File: src/rtl/sram_dma_pkg.sv
// Shared definitions for the SRAM-to-SRAM DMA engine: state encodings,
// the state enum and a helper that sizes the word-count port.
// Optional feature macro: SRAM_DMA_FILL_EN adds the FILL state.
package sram_dma_pkg;

  localparam logic [2:0] ST_IDLE = 3'd0;
  localparam logic [2:0] ST_RD   = 3'd1;
  localparam logic [2:0] ST_WR   = 3'd2;
  localparam logic [2:0] ST_DONE = 3'd3;
`ifdef SRAM_DMA_FILL_EN
  localparam logic [2:0] ST_FILL = 3'd4;
`endif

  typedef enum logic [2:0] {
    IDLE = ST_IDLE,
    RD   = ST_RD,
    WR   = ST_WR,
`ifdef SRAM_DMA_FILL_EN
    FILL = ST_FILL,
`endif
    DONE = ST_DONE
  } state_e;

  // The count must hold 0..n_entries inclusive, so it is one bit wider
  // than the address.
  function automatic int len_width(input int n_entries);
    return $clog2(n_entries) + 1;
  endfunction

endpackage

File: src/rtl/sram_dma.sv
// SRAM DMA engine: copies len words from src to dst inside one externally
// instantiated single-port SRAM, one read then one write per word, in
// ascending address order with modulo-N_ENTRIES wrap.
// Optional feature macro: SRAM_DMA_FILL_EN adds fill_i/pattern_i and a
// FILL state that writes a constant pattern, one word per cycle.
module sram_dma
  import sram_dma_pkg::*;
#(
  parameter int DATA_WIDTH = 32,
  parameter int N_ENTRIES  = 128,
  localparam int AW = $clog2(N_ENTRIES),
  localparam int LW = len_width(N_ENTRIES)
) (
  input  logic                  clk_i,
  input  logic                  rst_i,
  input  logic                  start_i,
  input  logic [AW-1:0]         src_i,
  input  logic [AW-1:0]         dst_i,
  input  logic [LW-1:0]         len_i,
`ifdef SRAM_DMA_FILL_EN
  input  logic                  fill_i,
  input  logic [DATA_WIDTH-1:0] pattern_i,
`endif
  output logic                  busy_o,
  output logic                  done_o,
  output logic                  mem_en_o,
  output logic                  mem_we_o,
  output logic [AW-1:0]         mem_addr_o,
  output logic [DATA_WIDTH-1:0] mem_wdata_o,
  input  logic [DATA_WIDTH-1:0] mem_rdata_i
);

  state_e          state_q;
  state_e          state_d;
  logic [AW-1:0]   src_q;
  logic [AW-1:0]   dst_q;
  logic [LW-1:0]   cnt_q;
`ifdef SRAM_DMA_FILL_EN
  logic [DATA_WIDTH-1:0] pattern_q;
`endif

  // Address step with explicit wrap so non-power-of-two depths also wrap.
  function automatic logic [AW-1:0] next_addr(input logic [AW-1:0] a);
    if (a == AW'(N_ENTRIES - 1)) return '0;
    return a + AW'(1);
  endfunction

  // State register; reset abandons any job in flight.
  always_ff @(posedge clk_i) begin
    if (rst_i) state_q <= IDLE;
    else       state_q <= state_d;
  end

  // Next-state decode; start_i only matters in IDLE, so a busy job ignores it.
  always_comb begin
    state_d = state_q;
    unique case (state_q)
      IDLE: begin
        if (start_i) begin
          if (len_i == '0)
            state_d = DONE;
`ifdef SRAM_DMA_FILL_EN
          else if (fill_i)
            state_d = FILL;
`endif
          else
            state_d = RD;
        end
      end
      RD:   state_d = WR;
      WR:   state_d = (cnt_q > LW'(1)) ? RD : DONE;
`ifdef SRAM_DMA_FILL_EN
      FILL: state_d = (cnt_q > LW'(1)) ? FILL : DONE;
`endif
      DONE: state_d = IDLE;
      default: state_d = IDLE;
    endcase
  end

  // Job registers: captured on an accepted start, stepped after each write.
  // The fill request itself is not stored; being in FILL already encodes it.
  always_ff @(posedge clk_i) begin
    if (rst_i) begin
      src_q     <= '0;
      dst_q     <= '0;
      cnt_q     <= '0;
`ifdef SRAM_DMA_FILL_EN
      pattern_q <= '0;
`endif
    end else begin
      case (state_q)
        IDLE: begin
          if (start_i) begin
            src_q     <= src_i;
            dst_q     <= dst_i;
            cnt_q     <= len_i;
`ifdef SRAM_DMA_FILL_EN
            pattern_q <= pattern_i;
`endif
          end
        end
        WR: begin
          src_q <= next_addr(src_q);
          dst_q <= next_addr(dst_q);
          cnt_q <= cnt_q - LW'(1);
        end
`ifdef SRAM_DMA_FILL_EN
        FILL: begin
          dst_q <= next_addr(dst_q);
          cnt_q <= cnt_q - LW'(1);
        end
`endif
        default: ;
      endcase
    end
  end

  // Output decode from the state registers; the bus is quiet outside RD/WR/FILL.
  always_comb begin
    busy_o      = (state_q != IDLE);
    done_o      = 1'b0;
    mem_en_o    = 1'b0;
    mem_we_o    = 1'b0;
    mem_addr_o  = '0;
    mem_wdata_o = '0;
    case (state_q)
      RD: begin
        mem_en_o   = 1'b1;
        mem_addr_o = src_q;
      end
      WR: begin
        mem_en_o    = 1'b1;
        mem_we_o    = 1'b1;
        mem_addr_o  = dst_q;
        mem_wdata_o = mem_rdata_i;
      end
`ifdef SRAM_DMA_FILL_EN
      FILL: begin
        mem_en_o    = 1'b1;
        mem_we_o    = 1'b1;
        mem_addr_o  = dst_q;
        mem_wdata_o = pattern_q;
      end
`endif
      DONE: done_o = 1'b1;
      default: ;
    endcase
  end

endmodule

File: config.mk
export PLATFORM = asap7
export DESIGN_NAME = sram_dma
export DESIGN_NICKNAME = d
export VERILOG_FILES = /design/src/rtl/sram_dma_pkg.sv /design/src/rtl/sram_dma.sv
export SDC_FILE = /design/constraint.sdc
export NUM_CORES = 1
export LEC_CHECK = 0
export ABC_CLOCK_PERIOD_IN_PS = 630
export BUFFER_PORTS_ARGS = -buffer_cell BUFx3_ASAP7_75t_R
export CORE_UTILIZATION = 25
export CORNER = TC
export DETAILED_ROUTE_END_ITERATION = 6
export GPL_TIMING_DRIVEN = 0
export SKIP_CTS_REPAIR_TIMING = 1
export SLEW_MARGIN = 25
export SYNTH_ARGS = -nofsm -noshare
export SYNTH_HDL_FRONTEND = slang
export SYNTH_SLANG_ARGS = --single-unit
File: constraint.sdc
# times in ps, capacitances in fF
create_clock -name clk_i -period 630 [get_ports clk_i]
set_input_delay 157.5 -clock clk_i [delete_from_list [all_inputs] [get_ports clk_i]]
set_output_delay 157.5 -clock clk_i [all_outputs]
set_load 3 [all_outputs]
# Word-level counts from Yosys, hierarchy flattened

Index checks and enable logic that the tools add are counted.

Output and inout port bits: 43
Bits of input ports: 57
Logic and storage cells: 45
Register bits: 25

Eq/ne operators: 6
$lt $le $gt $ge: 1
Add/subtract/negate cells: 3
Reductions and logical operators: 6
Multiplexer cells: 25

Operators with widths:

| operator                                                                         | number |
|---|---|
| 7-bit 2-to-1 mux                                                                 | 6 |
| 7-bit one-hot mux with 2 select lines                                            | 3 |
| 32-bit 2-to-1 mux                                                                | 1 |
| 8-bit one-hot mux with 2 select lines                                            | 1 |
| 7-bit by 1-bit adder with 7-bit output (second input constant)                   | 2 |
| 7-bit equality test (second input constant)                                      | 2 |
| 1-bit 2-to-1 mux                                                                 | 9 |
| 3-bit one-hot mux with 3 select lines                                            | 1 |
| 8-bit by 1-bit greater-than comparator with 1-bit output (second input constant) | 1 |
| 8-bit zero test                                                                  | 1 |
| 8-bit 2-to-1 mux                                                                 | 1 |
| 8-bit by 1-bit subtractor with 8-bit output (second input constant)              | 1 |
| 3-bit by 2-bit equality test with 1-bit output (second input constant)           | 2 |
| 2-bit 2-to-1 mux                                                                 | 2 |
| 3-bit by 1-bit equality test with 1-bit output (second input constant)           | 1 |
| 3-bit zero test                                                                  | 1 |
| 3-bit 2-to-1 mux                                                                 | 1 |
| 3-bit nonzero test                                                               | 1 |
| 2-bit inequality test (second input constant)                                    | 1 |
| 2-bit AND reduction                                                              | 1 |
| 2-bit nonzero test                                                               | 1 |
| 2-bit OR reduction                                                               | 1 |

# Depth between registers and ports, before layout

Gate-level depths: netlist of the first run.

Depth in word-level cells: 6
Gate-level depth with buffers: 7
Depth with buffers taken out: 5

# Worst setup path after synthesis of the first run

No wires, ideal clock.

Path kind: reg2out
Start point: register state_q[1]
End point: output port mem_wdata_o[21]
Buffers on the path: 4
Stages on the path, launching flop included: 7
Required time: 472.5 ps
Setup slack: 256.8 ps
Data arrival time: 215.8 ps
Cell sequence: DFFHQNx1 BUFx6f INVx2 BUFx3 BUFx2 BUFx3 AND3x1

Longest elaborated chain between the ends: 2

Ends and longest elaborated chain:

| what                                           | RTL line        | RTL |
|---|---|---|
| start, declared                                | sram_dma.sv:33  | `state_e state_q;` |
| start signal, assigned                         | sram_dma.sv:51  | `else state_q <= state_d;` |
| 3-bit by 2-bit equality test with 1-bit output | sram_dma.sv:126 | `case (state_q)` |
| 32-bit 2-to-1 mux                              | sram_dma.sv:126 |  |
| end, declared                                  | sram_dma.sv:29  | `output logic [DATA_WIDTH-1:0] mem_wdata_o,` |

No other way between the ends.

# Final worst setup path of the first run

Start point: register state_q[1]
End point: output port mem_wdata_o[29]

Same word-level chain as after synthesis.

==> results of run 1 <==
## area by class of cell
cell class	count	area, um2	share of cell area [%]
buffer	20	1.88	4.98
tap	74	2.16	5.72
sequential	24	7.00	18.5
multi-input combinational	160	16.9	44.9
timing repair buffer	99	8.66	23.0
inverter	16	0.773	2.05
clock buffer	4	0.335	0.889
## state kept, by name, summed over array words and instances (netlist names)
name     count
state_q      2
src_q        7
dst_q        7
cnt_q        8
## cells in the mapped netlist, drive strengths merged
cell type / number
OA22: 1
AOI21: 2
NOR2: 8
AO221: 1
OR5: 4
OA211: 8
XOR2: 1
AND4: 2
OAI22: 11
INV: 16
OAI21: 5
NAND3: 4
OR3: 12
BUF: 20
AO32: 3
OR4: 9
AOI221: 2
AO21: 11
AOI211: 6
OA21: 11
OR2: 3
AND3: 45
DFFHQN: 24
AND5: 1
NAND2: 7
AND2: 3
## cells by family (layout without fill, tap and decap cells)
group	after synthesis	after routing	share of synthesized area [%]
AOI/OAI and AO/OA	61	61	28.4
xor gates and xnor gates	1	1	0.603
buffers and inverters	36	139	9.98
DFF	24	24	26.3
and+or+nand+nor	98	98	34.7
## worst max-delay path, cell delays in order, from the launching register on
cell and delay (ps):
DFFHQNx1 60, BUFx6f 25, INVx2 10, BUFx3 28
BUFx2 45, BUFx3 36, AND3x1 27, BUFx3 21
## metal layers
| metal | track usage (%) | share of wire (%) | vias to the layer above |
|---|---|---|---|
| M2 | 15.0 | 41 | 1339 |
| M1 | - | - | 1026 |
| M7 | 0 | 0 | - |
| M5 | 1.98 | 5.6 | 0 |
| M6 | 0 | 0 | 0 |
| M4 | 1.75 | 10 | 45 |
| M3 | 11.1 | 43 | 169 |
## path summary, 6_finish.rpt
path | start | to | slack [ps] | cells past startpoint
hold / removal | cnt_q[2] | cnt_q[2] | 67 | 1
setup reg to reg | src_q[0] | src_q[5] | 377 | 4
hold reg to reg | cnt_q[2] | cnt_q[2] | 67 | 1
setup / recovery | state_q[1] | mem_wdata_o[29] | 166 | 7
## power breakdown
part / internal [W] / switching [W]
sequential: 0.0000505 / 0.00000557
combinational: 0.0000273 / 0.0000255
clock: 0.00000784 / 0.0000149
total: 0.0000857 / 0.0000460
## metrics by stage
step	total power, W	hold slack (ps)
4_1_cts	0.000132	67.3
6_report	0.000132	67.4
3_3_place_gp	0.000111	67.4
5_1_grt	0.000136	71.0
3_5_place_dp	0.000111	68.3
2_1_floorplan	0.0000928	63.7
==> results.tsv, run 1 <==
stage	metric	value	unit
pwr	Pwr Density	3490	nW/um2
placed_design	Post-DP Area	37.4	um2
placed_design	Post-DP HPWL	630	um
yosys	syn_nets	277	
timing	Fin. Hold Viols	0	
yosys	synth warn	1	
floorplanning	Boundary Pins	100	
grt	vias in the first global route	2466	
placed_design	Placer Congestion	0.533	
pwr	Static Leak	36.0	nW
worst_setup_path	CP Max Fanout	10	
yosys	post-synthesis cell type count	32	
worst_setup_path	Data required, critical path	473	ps
layout	ant diodes	0	
timing	Final Max Slew Viols	0	
grt	maximum number of pins on one net before global-route repair	14	
timing	worst clock skew	4.84	ps
hold_path	Hold Path Class	register to register	
layout	Nets	381	
layout	filler instances	529	
timing	Setup TNS	0	ps
clocking	TritonCTS clock tree	built	
yosys	sequential share of the synthesized area	26.3	%
timing	min Tclk post-route	464	ps
yosys	cell count after synthesis	220	
route	DRT Wirelength	784	um
placed_design	number of buffers added on ports	99	
layout	share of layout cells above drive strength 1	47.7	%
layout	final instance count without filler cells	397	
timing	Slew HR	66.2	%
run	count of maximum capacitance violations	0	
timing	worst slew pin tran	108	ps
route	drt initial violations	21	
timing	fmax	2160	MHz
placed_design	Post-Place Worst Slack	230	ps
worst_setup_path	Data arrival, critical path	306	ps
floorplanning	Die ar.	152	um2
route	M4 wire length	82	um
floorplanning	Die Span Y	12.3	um
timing	# setup viols final	0	
worst_setup_path	CP Launch Type	register	
floorplanning	Die Wd	12.3	um
clocking	H-tree levels	1	
clocking	CTS Buffer Depth	2	
timing	setup ws final	166	ps
status	status	completed	
placed_design	cell total after placement	393	
floorplanning	starting density of the core	25.9	%
route	Pre-Repair DR Iteration Count	2	
route	DRT antenna net count	0	
yosys	Synth top area share	26.3	%
grt	GRT overflow	0	
yosys	largest cells by area after synthesis	DFFHQNx1 (26%), AND3x1 (15%), OAI22x1 (6.0%)	
route	M3 wire len	334	um
route	post-DR wirelength/cell	1.97	um
floorplanning	total core area	102	um2
route	vias after detailed routing	2579	
clocking	Num CTS Buffers	3	
layout	Non-Filler Cell Area, Final	37.7	um2
floorplanning	FP Rows	37	
grt	first-pass GRT wire length	1.21	mm
clocking	CTS sink cnt	24	
layout	Area Overhead vs Synth	42.0	%
yosys	Mapped Area	26.6	um2
yosys	Yosys reg bits	24	
worst_setup_path	critical path class	register to output pin	
pwr	Worst IR Drop VDD	885	uV
route	M2 WL	323	um
clocking	CTS Root Cell	BUFx2	
grt	all-layer global routing usage	6.11	%
worst_setup_path	Worst Setup End Kind	output pin	
layout	commonest non-fill, non-tap cell in the layout	BUFx3	
clocking	CTS clk-pin slew, worst paths	44	ps
route	DRC violations left	0	
yosys	Synth area leader	DFFHQNx1	
yosys	Mapped Avg Cell Area	0.121	um2
timing	final period utilization	73.6	%
timing	RSZ-0062 raised after global routing	no	
route	vias per cell	6.50	
layout	most frequent cells in the layout	BUFx3 (105), AND3x1 (45), DFFHQNx1 (24), BUFx2 (14), INVx1 (13)	
clocking	Skew-Pair Late Insertion Delay	51	ps
layout	final core utilization	36.8	%
(Power assumes the default switching activity.)
==> run 2: changes to the inputs <==
--- a/config.mk
+++ b/config.mk
@@ -5,7 +5,8 @@
 export SDC_FILE = /design/constraint.sdc
 export NUM_CORES = 1
 export LEC_CHECK = 0
-export ABC_CLOCK_PERIOD_IN_PS = 630
+export ABC_AREA = 1
+export ABC_CLOCK_PERIOD_IN_PS = 420
 export BUFFER_PORTS_ARGS = -buffer_cell BUFx3_ASAP7_75t_R
 export CORE_UTILIZATION = 25
 export CORNER = TC
==> constraint.sdc (replaced) <==
# times in ps, capacitances in fF
create_clock -name clk_i -period 420 [get_ports clk_i]
set_input_delay 105 -clock clk_i [delete_from_list [all_inputs] [get_ports clk_i]]
set_output_delay 105 -clock clk_i [all_outputs]
set_load 3 [all_outputs]
==> run 2 against run 1 <==
Effect of this change: core utilization down 1.3 points; largest power group unchanged; critical path depth is the same; clock skew down 0.68 ps; power rose by 46%; clock power is 52% higher; sequential share of layout area is 0.87 points lower; count of clock-buffer cells in the layout is the same; final cell count increased by 8.6%; highest routed layer unchanged.
==> results.tsv, run 2 <==
stage	metric	value	unit	change
status	status	completed		
worst_setup_path	critical path class	register to output pin		
clocking	TritonCTS clock tree	built		
clocking	CTS sink cnt	24		unchanged
grt	GRT overflow	0		unchanged
worst_setup_path	Data arrival, critical path	300	ps	-6 ps
floorplanning	Boundary Pins	100		unchanged
worst_setup_path	WP buf/inv	4		-2
layout	Area Overhead vs Synth	39.8	%	
floorplanning	Die Wd	12.6	um	+2.7%
route	M3 wire len	341	um	+2.1%
clocking	CTS Root Cell	BUFx2		
timing	RSZ-0062 raised after global routing	no		
worst_setup_path	worst path cell trace	BUFx6f > INVx5 > NAND2x2 > BUFx4f > NOR2x1 > AO21x1 > BUFx3		
floorplanning	starting density of the core	25.4	%	-0.51 points
yosys	Commonest cells post-synth	AND3x1 (34), NOR2x1 (27), DFFHQNx1 (24), INVx1 (24), AO21x1 (20)		
layout	share of layout cells above drive strength 1	43.3	%	-4.3 points
grt	first-pass GRT wire length	1.27	mm	+5.3%
yosys	ys flop type	DFFHQNx1		
layout	Largest register FFs	8		unchanged
yosys	most numerous cell in the Yosys netlist	AND3x1		
timing	fmax	2470	MHz	
placed_design	Post-DP Area	39.3	um2	+5.0%
placed_design	Post-DP HPWL	646	um	+2.5%
pwr	PnR Total Power	0.000193	W	+46%
worst_setup_path	Critical path origin	state_q[1]		
route	Pre-Repair DR Iteration Count	3		+1
route	DRT antenna net count	0		unchanged
timing	setup ws final	15.3	ps	-151 ps
grt	maximum number of pins on one net before global-route repair	14		unchanged
route	post-DR wirelength/cell	1.88	um	-5.0%
layout	largest registers	cnt_q (8), dst_q (7), src_q (7)		
floorplanning	Die Span Y	12.6	um	+2.7%
clocking	Num CTS Buffers	3		unchanged
pwr	Reg power frac	42.3	%	-0.3 points
yosys	Synth area leader	DFFHQNx1		
placed_design	number of buffers added on ports	99		unchanged
placed_design	Placer Congestion	0.536		+0.51%
yosys	syn_nets	307		+11%
worst_setup_path	CP Launch Type	register		
clocking	CTS clk-pin slew, worst paths	45	ps	about the same
route	DRT Wirelength	809	um	+3.2%
pwr	clock power share	17.9	%	+0.6 points
timing	Setup TNS	0	ps	unchanged
yosys	Synth top area share	24.7	%	-1.6 points
worst_setup_path	Crit-path slowest cell	DFFHQNx1		
timing	worst clock skew	4.17	ps	-0.676 ps
yosys	Synth async-reset ratio	0	%	unchanged
worst_setup_path	CP Max Fanout	10		unchanged
pwr	Static Leak	37.7	nW	+4.4%
layout	commonest non-fill, non-tap cell in the layout	BUFx3		
floorplanning	FP Rows	39		+5.4%
pwr	Int Pwr	0.000124	W	+45%
route	vias per cell	5.92		-8.8%
yosys	Mapped Avg Cell Area	0.113	um2	-6.2%
run	count of maximum capacitance violations	0		unchanged
pwr	net switching power	0.0000687	W	+49%
worst_setup_path	worst r2r src	state_q[1]		
route	DRC violations left	0		unchanged
layout	most frequent cells in the layout	BUFx3 (103), AND3x1 (34), NOR2x1 (27), INVx1 (24), DFFHQNx1 (24)		
timing	Fin. Hold Viols	0		unchanged
worst_setup_path	CP top delay family	buffers and inverters		
route	M2 WL	363	um	+12%
timing	# setup viols final	0		unchanged
yosys	synth warn	1		unchanged
grt	vias in the first global route	2430		-1.5%
yosys	Yosys reg bits	24		unchanged
yosys	cell count after synthesis	250		+14%
layout	ant diodes	0		unchanged
worst_setup_path	Worst Setup End Kind	output pin		
clocking	Skew-Pair Late Insertion Delay	51	ps	about the same
layout	filler instances	545		+3.0%
timing	worst slew pin tran	74.2	ps	-33.9 ps
route	M4 wire length	88	um	+7.3%
hold_path	HP Start	src_i[5]		
layout	Nets	411		+7.9%
placed_design	Post-Place Worst Slack	80.3	ps	-150 ps
floorplanning	Die ar.	160	um2	+5.5%
pwr	Pwr Density	4870	nW/um2	+39%
layout	Largest Register	cnt_q		
worst_setup_path	worst reg2reg path depth	8		+4
worst_setup_path	Data required, critical path	315	ps	-157 ps
hold_path	Hold Path Class	primary input to register		
pwr	sw frac	35.7	%	+0.75 points
worst_setup_path	Worst path depth	7		unchanged
yosys	largest cells by area after synthesis	DFFHQNx1 (25%), AND3x1 (10%), NOR2x1 (8.3%)		
worst_setup_path	Worst path max stage delay	62	ps	about the same
pwr	Comb pwr share	39.9	%	-0.2 points
route	vias after detailed routing	2553		-1.0%
clocking	CTS Buffer Depth	2		unchanged
clocking	H-tree levels	1		unchanged
timing	final period utilization	96.4	%	
layout	Non-Filler Cell Area, Final	39.6	um2	+4.9%
timing	min Tclk post-route	405	ps	
yosys	sequential share of the synthesized area	24.7	%	-1.6 points
timing	Slew HR	76.8	%	+11 points
floorplanning	total core area	111	um2	+8.7%
timing	Final Max Slew Viols	0		unchanged
yosys	post-synthesis cell type count	32		unchanged
hold_path	hold depth	3		+2
pwr	Worst IR Drop VDD	1420	uV	+60%
grt	all-layer global routing usage	6.03	%	-0.074 points
yosys	Mapped Area	28.3	um2	+6.6%
route	drt initial violations	27		+29%
## run 2: changes by cell type after synthesis, moves of 9 or more
| cell | before | now |
|---|---|---|
| OAI22x1 | 11 | 1 |
| AND3x1 | 45 | 34 |
| AOI21x1 | 2 | 19 |
| AO21x1 | 11 | 20 |
| INVx1 | 13 | 24 |
| NAND2x1 | 6 | 15 |
| NOR2x1 | 8 | 27 |
## run 2: worst paths after layout
kind | end | slack, ps
setup / recovery | mem_addr_o[6] | 15
setup reg to reg | dst_q[4] | 170
hold / removal | src_q[5] | 66
hold reg to reg | cnt_q[0] | 68
## run 2: final cells by class
class	count	area, um2	area share (%)
clock buffer	4	0.335	0.847
timing repair buffer	99	8.66	21.9
inverter	28	1.34	3.39
tap	78	2.27	5.74
multi-input combinational	181	18.5	46.6
sequential	24	7.00	17.7
buffer	17	1.53	3.87
## run 2: cell families (layout without fill, tap and decap cells)
group	count (synthesis)	in the layout	share of synthesized area (%)
AOI/OAI and AO/OA	74	74	28.8
xor gates and xnor gates	1	1	0.566
buffers and inverters	45	148	10.1
DFF	24	24	24.7
and+or+nand+nor	106	106	35.8
## run 2: worst register-to-register path, stage delays in order, from the launching register on
cell and delay [ps]:
DFFHQNx1 62, BUFx6f 26, INVx5 17, NAND2x2 33, NOR2x1 26, NAND2x1 24
OAI21x1 15, AOI21x1 13, OA21x2 24
## run 2: layer usage
metal | part of all wire (%) | GRT usage (%)
M2 | 45 | 15.3
M3 | 42 | 10.9
M4 | 11 | 2.37
M5 | 1.9 | 0.917
M6 | 0 | 0
M7 | 0 | 0
## run 2: power groups by stage
| stage | sequential (W) | clock (W) | combinational [W] |
|---|---|---|---|
| after floorplan | 0.0000837 | 0 | 0.0000533 |
| after global placement | 0.0000845 | 0 | 0.0000768 |
| after detailed placement | 0.0000845 | 0 | 0.0000771 |
| after CTS | 0.0000815 | 0.0000342 | 0.0000773 |
| after global routing | 0.0000820 | 0.0000358 | 0.0000807 |
| final | 0.0000815 | 0.0000344 | 0.0000768 |
## run 2: stage by stage
stage	utilization, %	hold WS [ps]	cells
floorplan	-	65.1	250
global placement	35.2	68.1	427
detailed placement	35.2	69.3	427
CTS	35.5	66.1	431
global route	35.5	65.5	431
finish	35.5	65.8	431
==> run 3: changes to the inputs <==
--- a/config.mk
+++ b/config.mk
@@ -5,7 +5,6 @@
 export SDC_FILE = /design/constraint.sdc
 export NUM_CORES = 1
 export LEC_CHECK = 0
-export ABC_AREA = 1
 export ABC_CLOCK_PERIOD_IN_PS = 420
 export BUFFER_PORTS_ARGS = -buffer_cell BUFx3_ASAP7_75t_R
 export CORE_UTILIZATION = 25
==> run 3 against run 2 <==
Effect of this change: global-route usage grew 0.074 points; die area shrank 5.2%; combinational power grew 3.3%; via count grew 1.0%.
==> results.tsv, run 3 (synthesis results as in run 1) <==
stage	metric	value	unit	change
status	status	completed		
timing	Slew HR	66.2	%	-11 points
clocking	CTS clk-pin slew, worst paths	44	ps	about the same
layout	share of layout cells above drive strength 1	47.7	%	+4.3 points
pwr	Pwr Density	5230	nW/um2	+7.6%
hold_path	Hold Path Class	register to register		
floorplanning	Die ar.	152	um2	-5.2%
placed_design	cell total after placement	393		-8.0%
placed_design	Post-DP HPWL	630	um	-2.5%
clocking	CTS Buffer Depth	2		unchanged
clocking	Num CTS Buffers	3		unchanged
layout	register area	7.00	um2	unchanged
worst_setup_path	critical path class	register to output pin		
layout	Largest register FFs	8		unchanged
layout	Non-Filler Cell Area, Final	37.7	um2	-4.7%
worst_setup_path	CP Launch Type	register		
timing	fmax	2500	MHz	+1.2%
worst_setup_path	WP buf/inv	6		+2
layout	largest registers	cnt_q (8), dst_q (7), src_q (7)		
floorplanning	Boundary Pins	100		unchanged
worst_setup_path	most frequent CP cell	BUFx3		
grt	vias in the first global route	2466		+1.5%
layout	filler instances	528		-3.1%
route	DRT antenna net count	0		unchanged
timing	Fin. Hold Viols	0		unchanged
timing	Setup TNS	0	ps	unchanged
run	count of maximum capacitance violations	0		unchanged
floorplanning	Die Wd	12.3	um	-2.6%
clocking	CTS Root Cell	BUFx2		
pwr	sw frac	34.9	%	-0.75 points
grt	all-layer global routing usage	6.11	%	+0.074 points
layout	Largest Register	cnt_q		
worst_setup_path	CP top delay family	buffers and inverters		
layout	area occupied by multi-input gates	16.9	um2	-8.3%
route	vias per cell	6.50		+9.7%
worst_setup_path	CP Max Fanout	10		unchanged
clocking	H-tree levels	1		unchanged
timing	RSZ-0062 raised after global routing	no		
timing	setup ws final	19.9	ps	+4.70 ps
route	vias after detailed routing	2579		+1.0%
floorplanning	Die Span Y	12.3	um	-2.6%
placed_design	number of buffers added on ports	99		unchanged
clocking	Skew-Pair Late Insertion Delay	51	ps	about the same
worst_setup_path	Data required, critical path	315	ps	about the same
timing	worst clock skew	4.84	ps	+0.676 ps
layout	ant diodes	0		unchanged
layout	Area Overhead vs Synth	42.0	%	
clocking	CTS sink cnt	24		unchanged
pwr	net switching power	0.0000690	W	+0.36%
timing	min Tclk post-route	400	ps	-4.70 ps
worst_setup_path	Data arrival, critical path	295	ps	-5 ps
floorplanning	total core area	102	um2	-8.0%
timing	# setup viols final	0		unchanged
worst_setup_path	Crit-path slowest cell	DFFHQNx1		
layout	Nets	381		-7.3%
route	drt initial violations	21		-22%
layout	final instance count without filler cells	397		-7.9%
timing	worst slew pin tran	108	ps	+33.9 ps
pwr	Int Pwr	0.000129	W	+3.7%
route	DRC violations left	0		unchanged
route	DRT Wirelength	784	um	-3.1%
pwr	Static Leak	36.1	nW	-4.1%
pwr	clock power share	17.3	%	-0.6 points
placed_design	Placer Congestion	0.533		-0.50%
route	Pre-Repair DR Iteration Count	2		-1
placed_design	Post-Place Worst Slack	72.9	ps	-7.36 ps
route	post-DR wirelength/cell	1.97	um	+5.2%
worst_setup_path	worst path cell trace	BUFx6f > INVx2 > BUFx3 > BUFx3 > BUFx3 > AND3x1 > BUFx3		
floorplanning	starting density of the core	25.9	%	+0.51 points
worst_setup_path	Worst path max stage delay	60	ps	about the same
clocking	TritonCTS clock tree	built		
layout	most frequent cells in the layout	BUFx3 (106), AND3x1 (45), DFFHQNx1 (24), BUFx2 (13), INVx1 (13)		
pwr	Worst IR Drop VDD	1330	uV	-6.4%
pwr	PnR Total Power	0.000198	W	+2.5%
worst_setup_path	Worst Setup End Kind	output pin		
grt	maximum number of pins on one net before global-route repair	14		unchanged
grt	GRT overflow	0		unchanged
pwr	Comb pwr share	40.1	%	+0.2 points
pwr	Reg power frac	42.6	%	+0.3 points
layout	commonest non-fill, non-tap cell in the layout	BUFx3		
timing	final period utilization	95.3	%	-1.1 points
grt	first-pass GRT wire length	1.21	mm	-5.0%
floorplanning	FP Rows	37		-5.1%
placed_design	Post-DP Area	37.4	um2	-4.8%
timing	Final Max Slew Viols	0		unchanged
-- run 3: cell count changes in the layout (fill, tap and decap cells not counted), moves of 8 or more --
cell / delta
INVx1: -11
AOI21x1: -17
AND3x1: +11
OA211x2: +8
NAND2x1: -9
AO21x1: -9
OAI21x1: -8
OAI22x1: +10
OR4x1: +8
NOR2x1: -19
-- run 3: path summary, 6_finish.rpt --
| check | start | end | slack [ps] | cells past startpoint |
|---|---|---|---|---|
| max | state_q[1] | mem_wdata_o[29] | 20 | 7 |
| min | cnt_q[2] | cnt_q[2] | 67 | 1 |
| max reg2reg | src_q[0] | src_q[5] | 167 | 4 |
| min reg2reg | cnt_q[2] | cnt_q[2] | 67 | 1 |
-- run 3: through the flow --
step / utilization, % / hold WS (ps)
detailed placement: 36.5 / 68.3
CTS: 36.8 / 67.3
finish: 36.8 / 67.4
global route: 36.8 / 71.0
floorplan: - / 63.7
global placement: 36.5 / 67.4
-- run 3: cell type report --
cell class	instances	area share, %
Buffer	20	5.02
Clock buffer	4	0.888
Inverter	16	2.05
Multi-Input combinational cell	160	44.8
Sequential cell	24	18.5
Tap cell	74	5.72
Timing Repair Buffer	99	22.9
-- run 3: layer usage --
| metal | wire (um) | GRT usage, % | part of all wire, % | vias up |
|---|---|---|---|---|
| M7 | 0 | 0 | 0 | - |
| M6 | 0 | 0 | 0 | 0 |
| M5 | 44 | 1.98 | 5.6 | 0 |
| M4 | 82 | 1.75 | 10 | 45 |
| M3 | 334 | 11.1 | 43 | 169 |
| M2 | 323 | 15.0 | 41 | 1339 |
| M1 | - | - | - | 1026 |
-- run 3: power groups by stage --
stage	Clock (W)	Sequential (W)	Combinational, W
CTS	0.0000344	0.0000841	0.0000795
finish	0.0000341	0.0000842	0.0000793
global route	0.0000362	0.0000847	0.0000830
floorplan	0	0.0000860	0.0000532
detailed placement	0	0.0000872	0.0000793
global placement	0	0.0000871	0.0000788
